**config.mk**
```make
export PLATFORM = ihp-sg13g2
export DESIGN_NAME = alu_core
export DESIGN_NICKNAME = d
export VERILOG_FILES = /design/src/rtl/alu_core.sv
export SDC_FILE = /design/constraint.sdc
export NUM_CORES = 1
export LEC_CHECK = 0
export ABC_AREA = 1
export BUFFER_PORTS_ARGS = -buffer_cell sg13g2_buf_2
export CELL_PAD_IN_SITES_DETAIL_PLACEMENT = 1
export CELL_PAD_IN_SITES_GLOBAL_PLACEMENT = 1
export CORE_AREA = 22 22 122 174
export DETAILED_ROUTE_END_ITERATION = 8
export DIE_AREA = 0 0 144 196
export PLACE_DENSITY_LB_ADDON = 0.1
export SKIP_CTS_REPAIR_TIMING = 1
export SLEW_MARGIN = 25
export SYNTH_ARGS = -nofsm -noshare
export SYNTH_HDL_FRONTEND = slang
export SYNTH_SLANG_ARGS = --single-unit
```
**constraint.sdc**
```tcl
create_clock -name clk -period 10.51 [get_ports clk]
set_input_delay 2.102 -clock clk [delete_from_list [all_inputs] [get_ports clk]]
set_output_delay 2.102 -clock clk [all_outputs]
set_load 0.05 [all_outputs]
```
**src/rtl/alu_core.sv**
```systemverilog
// Integer ALU for the single-cycle datapath: combinational ADD/SUB/AND/OR with NZCV
// flags, plus a flag register loaded on request for the condition logic.
module alu_core #(
  parameter int N_bits = 32
) (
  input  logic              clk,
  input  logic              reset,
  input  logic [N_bits-1:0] SrcA,
  input  logic [N_bits-1:0] SrcB,
  input  logic [1:0]        ALUControl,
  input  logic              FlagWrite,
  output logic [N_bits-1:0] ALUResult,
  output logic [3:0]        ALUFlags,
  output logic [3:0]        Flags
);

  localparam logic [1:0] OP_ADD = 2'b00;
  localparam logic [1:0] OP_SUB = 2'b01;
  localparam logic [1:0] OP_AND = 2'b10;
  localparam logic [1:0] OP_OR  = 2'b11;

  // Signed overflow: both adder inputs share a sign and the sum's sign differs.
  function automatic logic add_ovf(input logic a_msb, input logic b_msb, input logic r_msb);
    return (a_msb == b_msb) && (r_msb != a_msb);
  endfunction

  logic              is_sub;
  logic              is_arith;
  logic [N_bits-1:0] adder_b;
  logic [N_bits:0]   sum;
  logic              flag_n;
  logic              flag_z;
  logic              flag_c;
  logic              flag_v;

  // SUB reuses the adder as SrcA + ~SrcB + 1, so carry-out means "no borrow".
  assign is_sub   = (ALUControl == OP_SUB);
  assign is_arith = (ALUControl == OP_ADD) || (ALUControl == OP_SUB);
  assign adder_b  = is_sub ? ~SrcB : SrcB;
  assign sum      = {1'b0, SrcA} + {1'b0, adder_b} + {{N_bits{1'b0}}, is_sub};

  always_comb begin
    ALUResult = sum[N_bits-1:0];
    case (ALUControl)
      OP_AND:  ALUResult = SrcA & SrcB;
      OP_OR:   ALUResult = SrcA | SrcB;
      default: ALUResult = sum[N_bits-1:0];
    endcase
  end

  assign flag_n   = ALUResult[N_bits-1];
  assign flag_z   = (ALUResult == '0);
  assign flag_c   = is_arith & sum[N_bits];
  assign flag_v   = is_arith & add_ovf(SrcA[N_bits-1], adder_b[N_bits-1], sum[N_bits-1]);
  assign ALUFlags = {flag_n, flag_z, flag_c, flag_v};

  // Stored flags: reset wins over a write request; no bypass to the output.
  always_ff @(posedge clk) begin
    if (reset) begin
      Flags <= 4'b0000;
    end else if (FlagWrite) begin
      Flags <= ALUFlags;
    end
  end

endmodule

```
Word-level counts from Yosys, hierarchy flattened. Cells that the tools add are included.

Memory bits (writable): 0. Memory bits (read-only): 0. Input port bits: 69. Word-level logic and storage cells: 19. Bits in registers: 4. Memories kept: 0. Bits in latches: 0.

Multiplexer cells: 2. Multiply operators: 0. Reduce and logical (&&, ||, !) cells: 4. Shift-type cells: 0. Eq/ne operators: 5. $add $sub $neg: 2. Bitwise logic cells: 5. Magnitude comparators: 0. Div/mod/pow operators: 0.

Operators by type and width (number): case mux 32 bit (2 select lines) (1); adder 32 x 32 -> 33 bit (1); adder 33 x 1 -> 33 bit (1); AND 32 bit (1); zero test 32 bit (1); 2-to-1 mux 32 bit (1); inverter 32 bit (1); OR 32 bit (1); equality test 2 bit (second input constant) (2); AND 1 bit (2); equality test 2 x 1 -> 1 bit (second input constant) (1); zero test 2 bit (1); equality test 1 bit (1); logical AND 1 bit (1); logical OR 1 bit (1); inequality test 1 bit (1).

Depth between registers and ports, before layout. Gate-level depths: netlist (run 1).

Depth in word-level cells: 7. Gate-level depth with buffers: 37. Gate-level depth less buffers: 37.

Least setup slack after synthesis (run 1). OpenSTA, ideal clock, no wires.

Kind: input -> output. Start: input port ALUControl[0]. End: output port ALUFlags[2]. Slack: 3.634 ns. Arrival time: 4.774 ns. Cell stages on the path: 32. Path buffers: 2. Cells stage by stage: buf_16 > nand2_2 > xor2_1 > nand2b_2 > inv_2 > nor2b_1 > nand3_1 > nand2_2 > nand3_1 > nand2_2 > nand3_1 > nand2_1 > nand3_1 > nand2_2 > nand3_1 > nand2_2 > nand3_1 > nand2_2 > nand2b_1 > nand3_1 > nand2_1 > nor3_1 > nor2b_1 > nand2_1 > nor2_1 > nand2_1 > nor2_1 > nand2_1 > nor2_2 > nand3_1 > nor2_2 > buf_1.

Word-level cells in the longest chain between the ends: 6. Elaborated cells between the ends (all ways): 8. Those cells by class: 2 x add/sub; 3 x eq/ne; 2 x mux; 1 x reduce/logical.

Ends and longest elaborated chain: from (decl) (line 10) `input logic [1:0] ALUControl,`; equality test 2 x 1 -> 1 bit (line 37) `assign is_sub = (ALUControl == OP_SUB);`; 2-to-1 mux 32 bit (line 39) `assign adder_b = is_sub ? ~SrcB : SrcB;`; adder 32 x 32 -> 33 bit (line 40) `assign sum = {1'b0, SrcA} + {1'b0, adder_b} + {{N_bits{1'b0}}, is_sub};`; adder 33 x 1 -> 33 bit (line 40); case mux 32 bit (2 select lines) (*) (line 44) `case (ALUControl)`; net ALUResult[15] (line 12) `output logic [N_bits-1:0] ALUResult,`; zero test 32 bit (*) (line 52) `assign flag_z = (ALUResult == '0);`; to (decl) (line 13) `output logic [3:0] ALUFlags,`.

The timed path passes the listed nets; every way through them passes the cells marked *.

Worst setup path in the final report (run 1).
Start: input port ALUControl[1]. End: output port ALUFlags[2].

Word-level cells in the longest chain between the ends: 6. Elaborated cells between the ends (all ways): 8. Those cells by class: 2 x add/sub; 3 x eq/ne; 2 x mux; 1 x reduce/logical.

Ends and longest elaborated chain (line): equality test 2 x 1 -> 1 bit (37); 2-to-1 mux 32 bit (39); adder 32 x 32 -> 33 bit (40); adder 33 x 1 -> 33 bit (40); case mux 32 bit (2 select lines) (*) (44); zero test 32 bit (*) (52).

Every way passes the cells marked *; elsewhere a longest branch is shown, timed or not.

==> flow_metrics.env, run 1 <==
export IMPL_wl_metal4_um=155
export IMPL_startpoint="ALUControl[1]"
export IMPL_finalCritPeriodShare_pct=69.7
export IMPL_fmax_ghz=0.137
export IMPL_rr_worst_depth=3
export IMPL_metal3_wirelength_um=6210
export IMPL_tns_ps=0
export IMPL_nWellTaps=0
export IMPL_irDropWorstVdd_mv=0.396
export IMPL_grt_max_degree=9
export IMPL_rows=40
export IMPL_syn_cell_area_sq_um=5090
export IMPL_ant_nets=0
export IMPL_regMostFlops="Flags"
export IMPL_powerDensity_nw_per_um2=35.8
export IMPL_power_total_uw=218
export IMPL_leakagePower_uw=0.505
export IMPL_largest_reg_flops=4
export IMPL_maxCapViolCount=0
export IMPL_place_ws_ps=3150
export IMPL_skew_ps=0
export IMPL_setup_viol=0
export IMPL_htree_levels=1
export IMPL_hp_class="flip-flop to flip-flop"
export IMPL_num_io_pins=109
export IMPL_avgSynthCellArea_sq_um=9.18
export IMPL_dieArea_sq_um=28200
export IMPL_core_area_sq_um=15100
export IMPL_ys_ff_latch=4
export IMPL_tightest_slew_ps=293
export IMPL_insertion_delay_ps=120
export IMPL_start_util_pct=33.7
export IMPL_outcome="finished clean"
export IMPL_path_buf_inv=5
export IMPL_cts_buffers=3
export IMPL_rsz0062_at_grt="no"
export IMPL_grt_usage_pct=7.28
export IMPL_dr_pass1_iters=4
export IMPL_reg_top3="Flags x4"
export IMPL_wl_per_cell_um=23.1
export IMPL_port_buffers=108
export IMPL_drc_errors=0
export IMPL_r2r_end="Flags[2]"
export IMPL_grt_pass1_wl_um=24200
export IMPL_clock_path_buffers=2
export IMPL_rrSetupSlack_ps=10010
export IMPL_grt_ovfl_total=0
export IMPL_cp_start_kind="input pin"
export IMPL_setup_ws_ps=3180
export IMPL_via_per_inst=5.46
export IMPL_syn2layout_area_growth_pct=19.5
export IMPL_placed_cells=666
export IMPL_dpl_hpwl_um=14000
export IMPL_cts_sinks=4
export IMPL_path_delay_family="simple AND/OR/NAND/NOR gates"
export IMPL_slew_headroom_pct=88.3
export IMPL_fin_crit_ps=7330
export IMPL_crit_fanout=8
export IMPL_place_congestion=0.563
export IMPL_timing_rr_start="Flags[2]"
export IMPL_wl_metal2_um=9110
export IMPL_drv_slew=0
export IMPL_fillers=1324
export IMPL_synth_seq_area_share_pct=3.85
export IMPL_highest_layer="Metal4"
export IMPL_cts_root_buffer="buf_8"
export IMPL_grt_pass1_vias=3852
export IMPL_hold_viol=0
export IMPL_cp_depth=34
export IMPL_crit_slowest_cell="buf_1"
export IMPL_crit_top_cell="nand2_2"
export IMPL_nets=740
export IMPL_synth_distinct_cells=32
export IMPL_die_w_um=144
export IMPL_synth_warnings=1
export IMPL_drv_fanout=0
export IMPL_antenna_cells=0
export IMPL_final_common_cell="buf_2"
export IMPL_layout_cells_non_filler=669
export IMPL_cp_data_required_time_ps=8410
export IMPL_synthCells=554
export IMPL_vias=3651
export IMPL_drt_initial_drc_count=116
export IMPL_arrival_ps=5220
export IMPL_final_util_pct=40.3
export IMPL_die_h_um=196
export IMPL_final_cell_mix="buf_2 (108), nand2_1 (91), nor2_1 (79), inv_1 (77), a22oi_1 (35)"
export IMPL_totalWireLength_um=15500
export IMPL_cts_tree="built"
export IMPL_drive_gt1_share_pct=22.3
export IMPL_crit_type="input pin to output pin"
export IMPL_crit_path_max_incr_delay_ps=200
export IMPL_antenna_found_initial=0
export IMPL_critPathCapture="ALUFlags[2]"
export IMPL_clk_pin_slew_ps=20
export IMPL_critPathCaptureType="output pin"
==> per-layer routing <==
layer   global-route usage, %  vias to the layer above
Metal1                      -                     2006
Metal2                   20.0                     1615
Metal3                   10.3                       30
Metal4                      0                        0
Metal5                      0                        -
==> report_power, final <==
part	switching [uW]	internal, uW
Combinational	112	56.2
Clock	5.34	20.9
Sequential	0.355	21.9
==> area by class of cell <==
type,count,area (sq um),share of cell area [%]
Multi-Input combinational cell,449,4210,69.2
Timing Repair Buffer,130,1140,18.7
Inverter,79,437,7.19
Sequential cell,4,196,3.22
Clock buffer,3,70.8,1.16
Tie cell,4,29.0,0.477
==> per-stage QoR <==
step / instance area, sq um / hold WS (ps)
2_1_floorplan: 5110 / 451
3_3_place_gp: 6010 / 317
3_5_place_dp: 6010 / 320
4_1_cts: 6080 / 330
5_1_grt: 6080 / 346
6_report: 6080 / 327
==> worst min-delay path by stage <==
| stage | startpoint | to | slack [ps] | depth (start not counted) |
|---|---|---|---|---|
| 2_1_floorplan | Flags[0] | Flags[0] | 450 | 2 |
| 3_3_place_gp | Flags[3] | Flags[3] | 320 | 2 |
| 3_5_place_dp | Flags[3] | Flags[3] | 320 | 2 |
| 4_1_cts | Flags[3] | Flags[3] | 330 | 2 |
| 5_1_grt | Flags[0] | Flags[0] | 350 | 2 |
| 6_report | Flags[3] | Flags[3] | 330 | 2 |
==> logic make-up after synthesis <==
family	Yosys count	share of synthesized area (%)
compound gates	128	26.2
flops	4	3.85
other cells	1	0.143
simple gates	286	46.6
buf+inv	100	13.3
xor+xnor	35	9.99
==> cells in the mapped netlist, drive strengths merged <==
library cell,n,area share (%)
o21ai,31,5.5
dfrbpq,4,3.9
a22oi,35,7.5
tiehi,1,0.14
xor2,29,8.3
nor3,5,0.89
nand2,119,19
xnor2,6,1.7
nand3,34,6.1
nor2,82,12
a21oi,34,6.2
inv,79,8.6
buf,20,4.4
nor4,1,0.21
or2,1,0.18
and3,1,0.25
a21o,28,7.0
and2,6,1.1
nor2b,23,4.2
dlygate4sd2,1,0.29
nand3b,1,0.25
nand2b,13,2.5
==> tightest hold or removal path: stages (launching register included) <==
cell      delay, ps
dfrbpq_1        170
o21ai_1          80
nor2_1           30
Note: power is estimated with default switching activity, not from simulation.
==> run 2: changes to the inputs <==
Clock period 10.51 ns to 7.3 ns, I/O delays scaled along.
==> run 2 against run 1 <==
Compared with the run above:
- critical path depth fell by 1
- clock power rose by 44%
- via count rose by 1.5%
- final area did not move
- die area did not move
- clock skew did not move
- sequential power rose by 44%
- count of clock-buffer cells in the layout did not move
- sequential share of layout area did not move
- hold slack improved by 4.6 ps
- global-route usage rose by 0.30 points
- utilization did not move
- critical path type unchanged
- highest routed layer is now Metal5
==> flow_metrics.env, run 2 (synthesis results as in run 1) <==
export IMPL_cts_tree="built"
export IMPL_wl_per_cell_um=24.3
export IMPL_grt_pass1_wl_um=24900
export IMPL_nWellTaps=0
export IMPL_pwr_share_comb_pct=77.7
export IMPL_slew_headroom_pct=89.1
export IMPL_finalCritPeriodShare_pct=83.0
export IMPL_cp_start_kind="input pin"
export IMPL_setup_viol=0
export IMPL_swShare_pct=54.7
export IMPL_tns_ps=0
export IMPL_clock_path_buffers=2
export IMPL_reg_top3="Flags x4"
export IMPL_dpl_hpwl_um=14600
export IMPL_totalWireLength_um=16200
export IMPL_antenna_found_initial=0
export IMPL_htree_levels=1
export IMPL_skew_ps=0
export IMPL_drc_errors=0
export IMPL_placed_area_sq_um=6010
export IMPL_fin_crit_ps=6060
export IMPL_power_frac_clock_pct=12.1
export IMPL_cell_internal_pwr_uw=142
export IMPL_drv_fanout=0
export IMPL_rows=40
export IMPL_powerDensity_nw_per_um2=51.9
export IMPL_hold_viol=0
export IMPL_final_common_cell="buf_2"
export IMPL_crit_type="input pin to output pin"
export IMPL_irDropWorstVdd_mv=0.892
export IMPL_drt_initial_drc_count=118
export IMPL_crit_top_cell="nand2_1"
export IMPL_final_cell_mix="buf_2 (108), nand2_1 (91), nor2_1 (79), inv_1 (77), a22oi_1 (35)"
export IMPL_insertion_delay_ps=120
export IMPL_cts_root_buffer="buf_8"
export IMPL_seqPwrFrac_pct=10.2
export IMPL_crit_fanout=8
export IMPL_grt_pass1_vias=3843
export IMPL_via_per_inst=5.54
export IMPL_leakagePower_uw=0.513
export IMPL_dr_pass1_iters=4
export IMPL_drive_gt1_share_pct=22.3
export IMPL_core_area_sq_um=15100
export IMPL_largest_reg_flops=4
export IMPL_grt_ovfl_total=0
export IMPL_hp_class="flip-flop to flip-flop"
export IMPL_maxCapViolCount=0
export IMPL_nets=740
export IMPL_dieArea_sq_um=28200
export IMPL_crit_path_max_incr_delay_ps=220
export IMPL_crit_slowest_cell="buf_1"
export IMPL_die_w_um=144
export IMPL_cp_data_required_time_ps=5840
export IMPL_antenna_cells=0
export IMPL_grt_max_degree=9
export IMPL_die_h_um=196
export IMPL_critPathCaptureType="output pin"
export IMPL_drv_slew=0
export IMPL_tightest_slew_ps=273
export IMPL_design_area_sq_um=6080
export IMPL_grt_usage_pct=7.58
export IMPL_cts_buffers=3
export IMPL_fmax_ghz=0.165
export IMPL_regMostFlops="Flags"
export IMPL_syn2layout_area_growth_pct=19.5
export IMPL_outcome="finished clean"
export IMPL_cts_sinks=4
export IMPL_num_io_pins=109
export IMPL_clk_pin_slew_ps=20
export IMPL_vias=3706
export IMPL_power_switching_uw=172
export IMPL_rsz0062_at_grt="no"
export IMPL_start_util_pct=33.7
export IMPL_port_buffers=108
export IMPL_arrival_ps=4600
export IMPL_place_congestion=0.565
export IMPL_ant_nets=0
-- run 2: cell counts in the layout (fill, tap and decap cells not counted) --
Identical to the previous run, type by type.
-- run 2: path summary, 6_finish.rpt --
kind / start / end / slack (ps) / cells past startpoint
max: ALUControl[0] / ALUFlags[2] / 1240 / 33
min: Flags[0] / Flags[0] / 330 / 2
max reg2reg: Flags[2] / Flags[2] / 6800 / 3
min reg2reg: Flags[0] / Flags[0] / 330 / 2
-- run 2: layer usage --
layer | routed length (um) | global-route usage (%)
Metal5 | 3 | 0
Metal4 | 291 | 0
Metal3 | 6210 | 10.3
Metal2 | 9730 | 21.5
-- run 2: power groups by stage --
stage	clock network (uW)	registers [uW]	logic [uW]
3_3_place_gp	0	32.2	242
3_5_place_dp	0	32.2	246
5_1_grt	39.9	32.2	270
4_1_cts	38.4	32.1	247
6_report	38.3	32.1	245
2_1_floorplan	0	34.6	173
-- run 2: critical path: cells and delay by family --
kind	cells	cell delay, ps
xor+xnor	1	80
buf+inv	3	490
compound gates	2	350
simple gates	27	2210
-- run 2: area by class of cell --
type / count / area, sq um
multi-input cells: 449 / 4210
clock buffers: 3 / 70.8
fillers: 1301 / 9010
flip-flops and latches: 4 / 196
tie cells: 4 / 29.0
repair buffers: 130 / 1140
inverters: 79 / 437
-- run 2: through the flow --
stage	hold WS [ps]	total power (uW)	setup WS [ps]	utilization, %	cells
2_1_floorplan	451	208	1710	-	557
3_3_place_gp	318	274	1290	39.8	666
3_5_place_dp	329	279	1230	39.8	666
4_1_cts	338	318	1220	40.3	669
5_1_grt	356	342	854	40.3	669
6_report	332	315	1240	40.3	669
==> run 3: changes to the inputs <==
Clock period 7.3 ns to 6.1 ns, I/O delays scaled along.
==> run 3 against run 2 <==
Compared with the run above:
- combinational power up 19%
- largest power group unchanged
- flip-flop and latch count unchanged
- non-clock buffer count unchanged
- hold slack better by 3.3 ps
- register-to-register slack worse by 1200 ps
- utilization unchanged
- sequential power up 20%
- routed wire length down 1.1%
- final area unchanged
- clock power up 19%
- die area unchanged
- critical path depth down 1
==> flow_metrics.env, run 3 (synthesis results as in run 1) <==
export IMPL_grt_pass1_vias=3885
export IMPL_wl_per_cell_um=24.0
export IMPL_finalCritPeriodShare_pct=90.7
export IMPL_totalWireLength_um=16000
export IMPL_path_delay_family="simple AND/OR/NAND/NOR gates"
export IMPL_grt_usage_pct=7.46
export IMPL_skew_ps=0
export IMPL_cts_root_buffer="buf_8"
export IMPL_nWellTaps=0
export IMPL_fmax_ghz=0.181
export IMPL_slew_headroom_pct=88.7
export IMPL_drc_errors=0
export IMPL_die_h_um=196
export IMPL_insertion_delay_ps=120
export IMPL_clock_path_buffers=2
export IMPL_irDropWorstVdd_mv=0.662
export IMPL_layout_cells_non_filler=669
export IMPL_htree_levels=1
export IMPL_syn2layout_area_growth_pct=19.5
export IMPL_drive_gt1_share_pct=22.3
export IMPL_drv_fanout=0
export IMPL_maxCapViolCount=0
export IMPL_arrival_ps=4310
export IMPL_dieArea_sq_um=28200
export IMPL_tns_ps=0
export IMPL_use_metal2_pct=21.0
export IMPL_num_io_pins=109
export IMPL_cts_buffers=3
export IMPL_setup_ws_ps=568
export IMPL_antenna_found_initial=0
export IMPL_wl_metal2_um=9450
export IMPL_grt_ovfl_total=0
export IMPL_die_w_um=144
export IMPL_reg_top3="Flags x4"
export IMPL_crit_top_cell="nand3_1"
export IMPL_crit_path_max_incr_delay_ps=190
export IMPL_critPathCaptureType="output pin"
export IMPL_cts_sinks=4
export IMPL_powerDensity_nw_per_um2=61.8
export IMPL_clk_pin_slew_ps=20
export IMPL_start_util_pct=33.7
export IMPL_place_congestion=0.570
export IMPL_drv_slew=0
export IMPL_rows=40
export IMPL_grt_busiest_layer="Metal2"
export IMPL_core_area_sq_um=15100
export IMPL_final_common_cell="buf_2"
export IMPL_path_buf_inv=3
export IMPL_grt_pass1_wl_um=24700
export IMPL_crit_type="input pin to output pin"
export IMPL_cp_start_kind="input pin"
export IMPL_largest_reg_flops=4
export IMPL_grt_max_degree=9
export IMPL_crit_slowest_cell="o21ai_1"
export IMPL_wl_metal4_um=291
export IMPL_hold_viol=0
export IMPL_metal3_wirelength_um=6310
export IMPL_regMostFlops="Flags"
export IMPL_gr_usage_metal4_pct=0.181
export IMPL_antenna_cells=0
export IMPL_ant_nets=0
export IMPL_via_per_inst=5.56
export IMPL_place_ws_ps=519
export IMPL_placed_cells=666
export IMPL_setup_viol=0
export IMPL_outcome="finished clean"
export IMPL_fillers=1311
export IMPL_leakagePower_uw=0.508
export IMPL_final_cell_mix="buf_2 (108), nand2_1 (91), nor2_1 (79), inv_1 (77), a22oi_1 (35)"
export IMPL_drt_initial_drc_count=169
export IMPL_hp_class="flip-flop to flip-flop"
export IMPL_vias=3721
export IMPL_tightest_slew_ps=283
export IMPL_fin_crit_ps=5530
export IMPL_nets=740
export IMPL_use_metal3_pct=10.1
export IMPL_rsz0062_at_grt="no"
export IMPL_dr_pass1_iters=4
export IMPL_holdWs_ps=335
export IMPL_cp_data_required_time_ps=4880
export IMPL_crit_fanout=8
export IMPL_dpl_hpwl_um=14400
export IMPL_port_buffers=108
export IMPL_cts_tree="built"
[run 3: cell counts in the layout (fill, tap and decap cells not counted)]
Identical to the previous run, type by type.
[run 3: layer usage]
layer	vias up	part of all wire, %
Metal4	0	1.8
Metal2	1678	59
Metal3	39	39
Metal5	-	0
Metal1	2004	-
[run 3: final cells by class]
class	instances	area (sq um)	area share, %
multi-input combinational	449	4210	69.2
timing repair buffer	130	1140	18.7
inverter	79	437	7.19
sequential	4	196	3.22
clock buffer	3	70.8	1.16
tie	4	29.0	0.477
[run 3: power by group]
part	switching [uW]	internal [uW]	total, uW
Clock	9.11	35.9	45.5
Sequential	0.631	37.8	38.4
Combinational	195	96.8	292
Total	205	170	376
[run 3: per-stage QoR]
stage | util [%] | instance area, sq um | total power (uW)
after CTS | 40.3 | 6080 | 379
after global placement | 39.8 | 6010 | 328
after detailed placement | 39.8 | 6010 | 333
after global routing | 40.3 | 6080 | 407
after floorplan | - | 5110 | 248
final | 40.3 | 6080 | 376
[run 3: tightest hold or removal path: stages (launching register included)]
cell and delay [ps]:
dfrbpq_1 180, o21ai_1 90, a21oi_1 30
[run 3: path summary, 6_finish.rpt]
check | from | end | depth (start not counted) | slack, ps
max reg2reg | Flags[2] | Flags[2] | 3 | 5600
min reg2reg | Flags[0] | Flags[0] | 2 | 340
min | Flags[0] | Flags[0] | 2 | 340
max | ALUControl[0] | ALUFlags[2] | 32 | 570
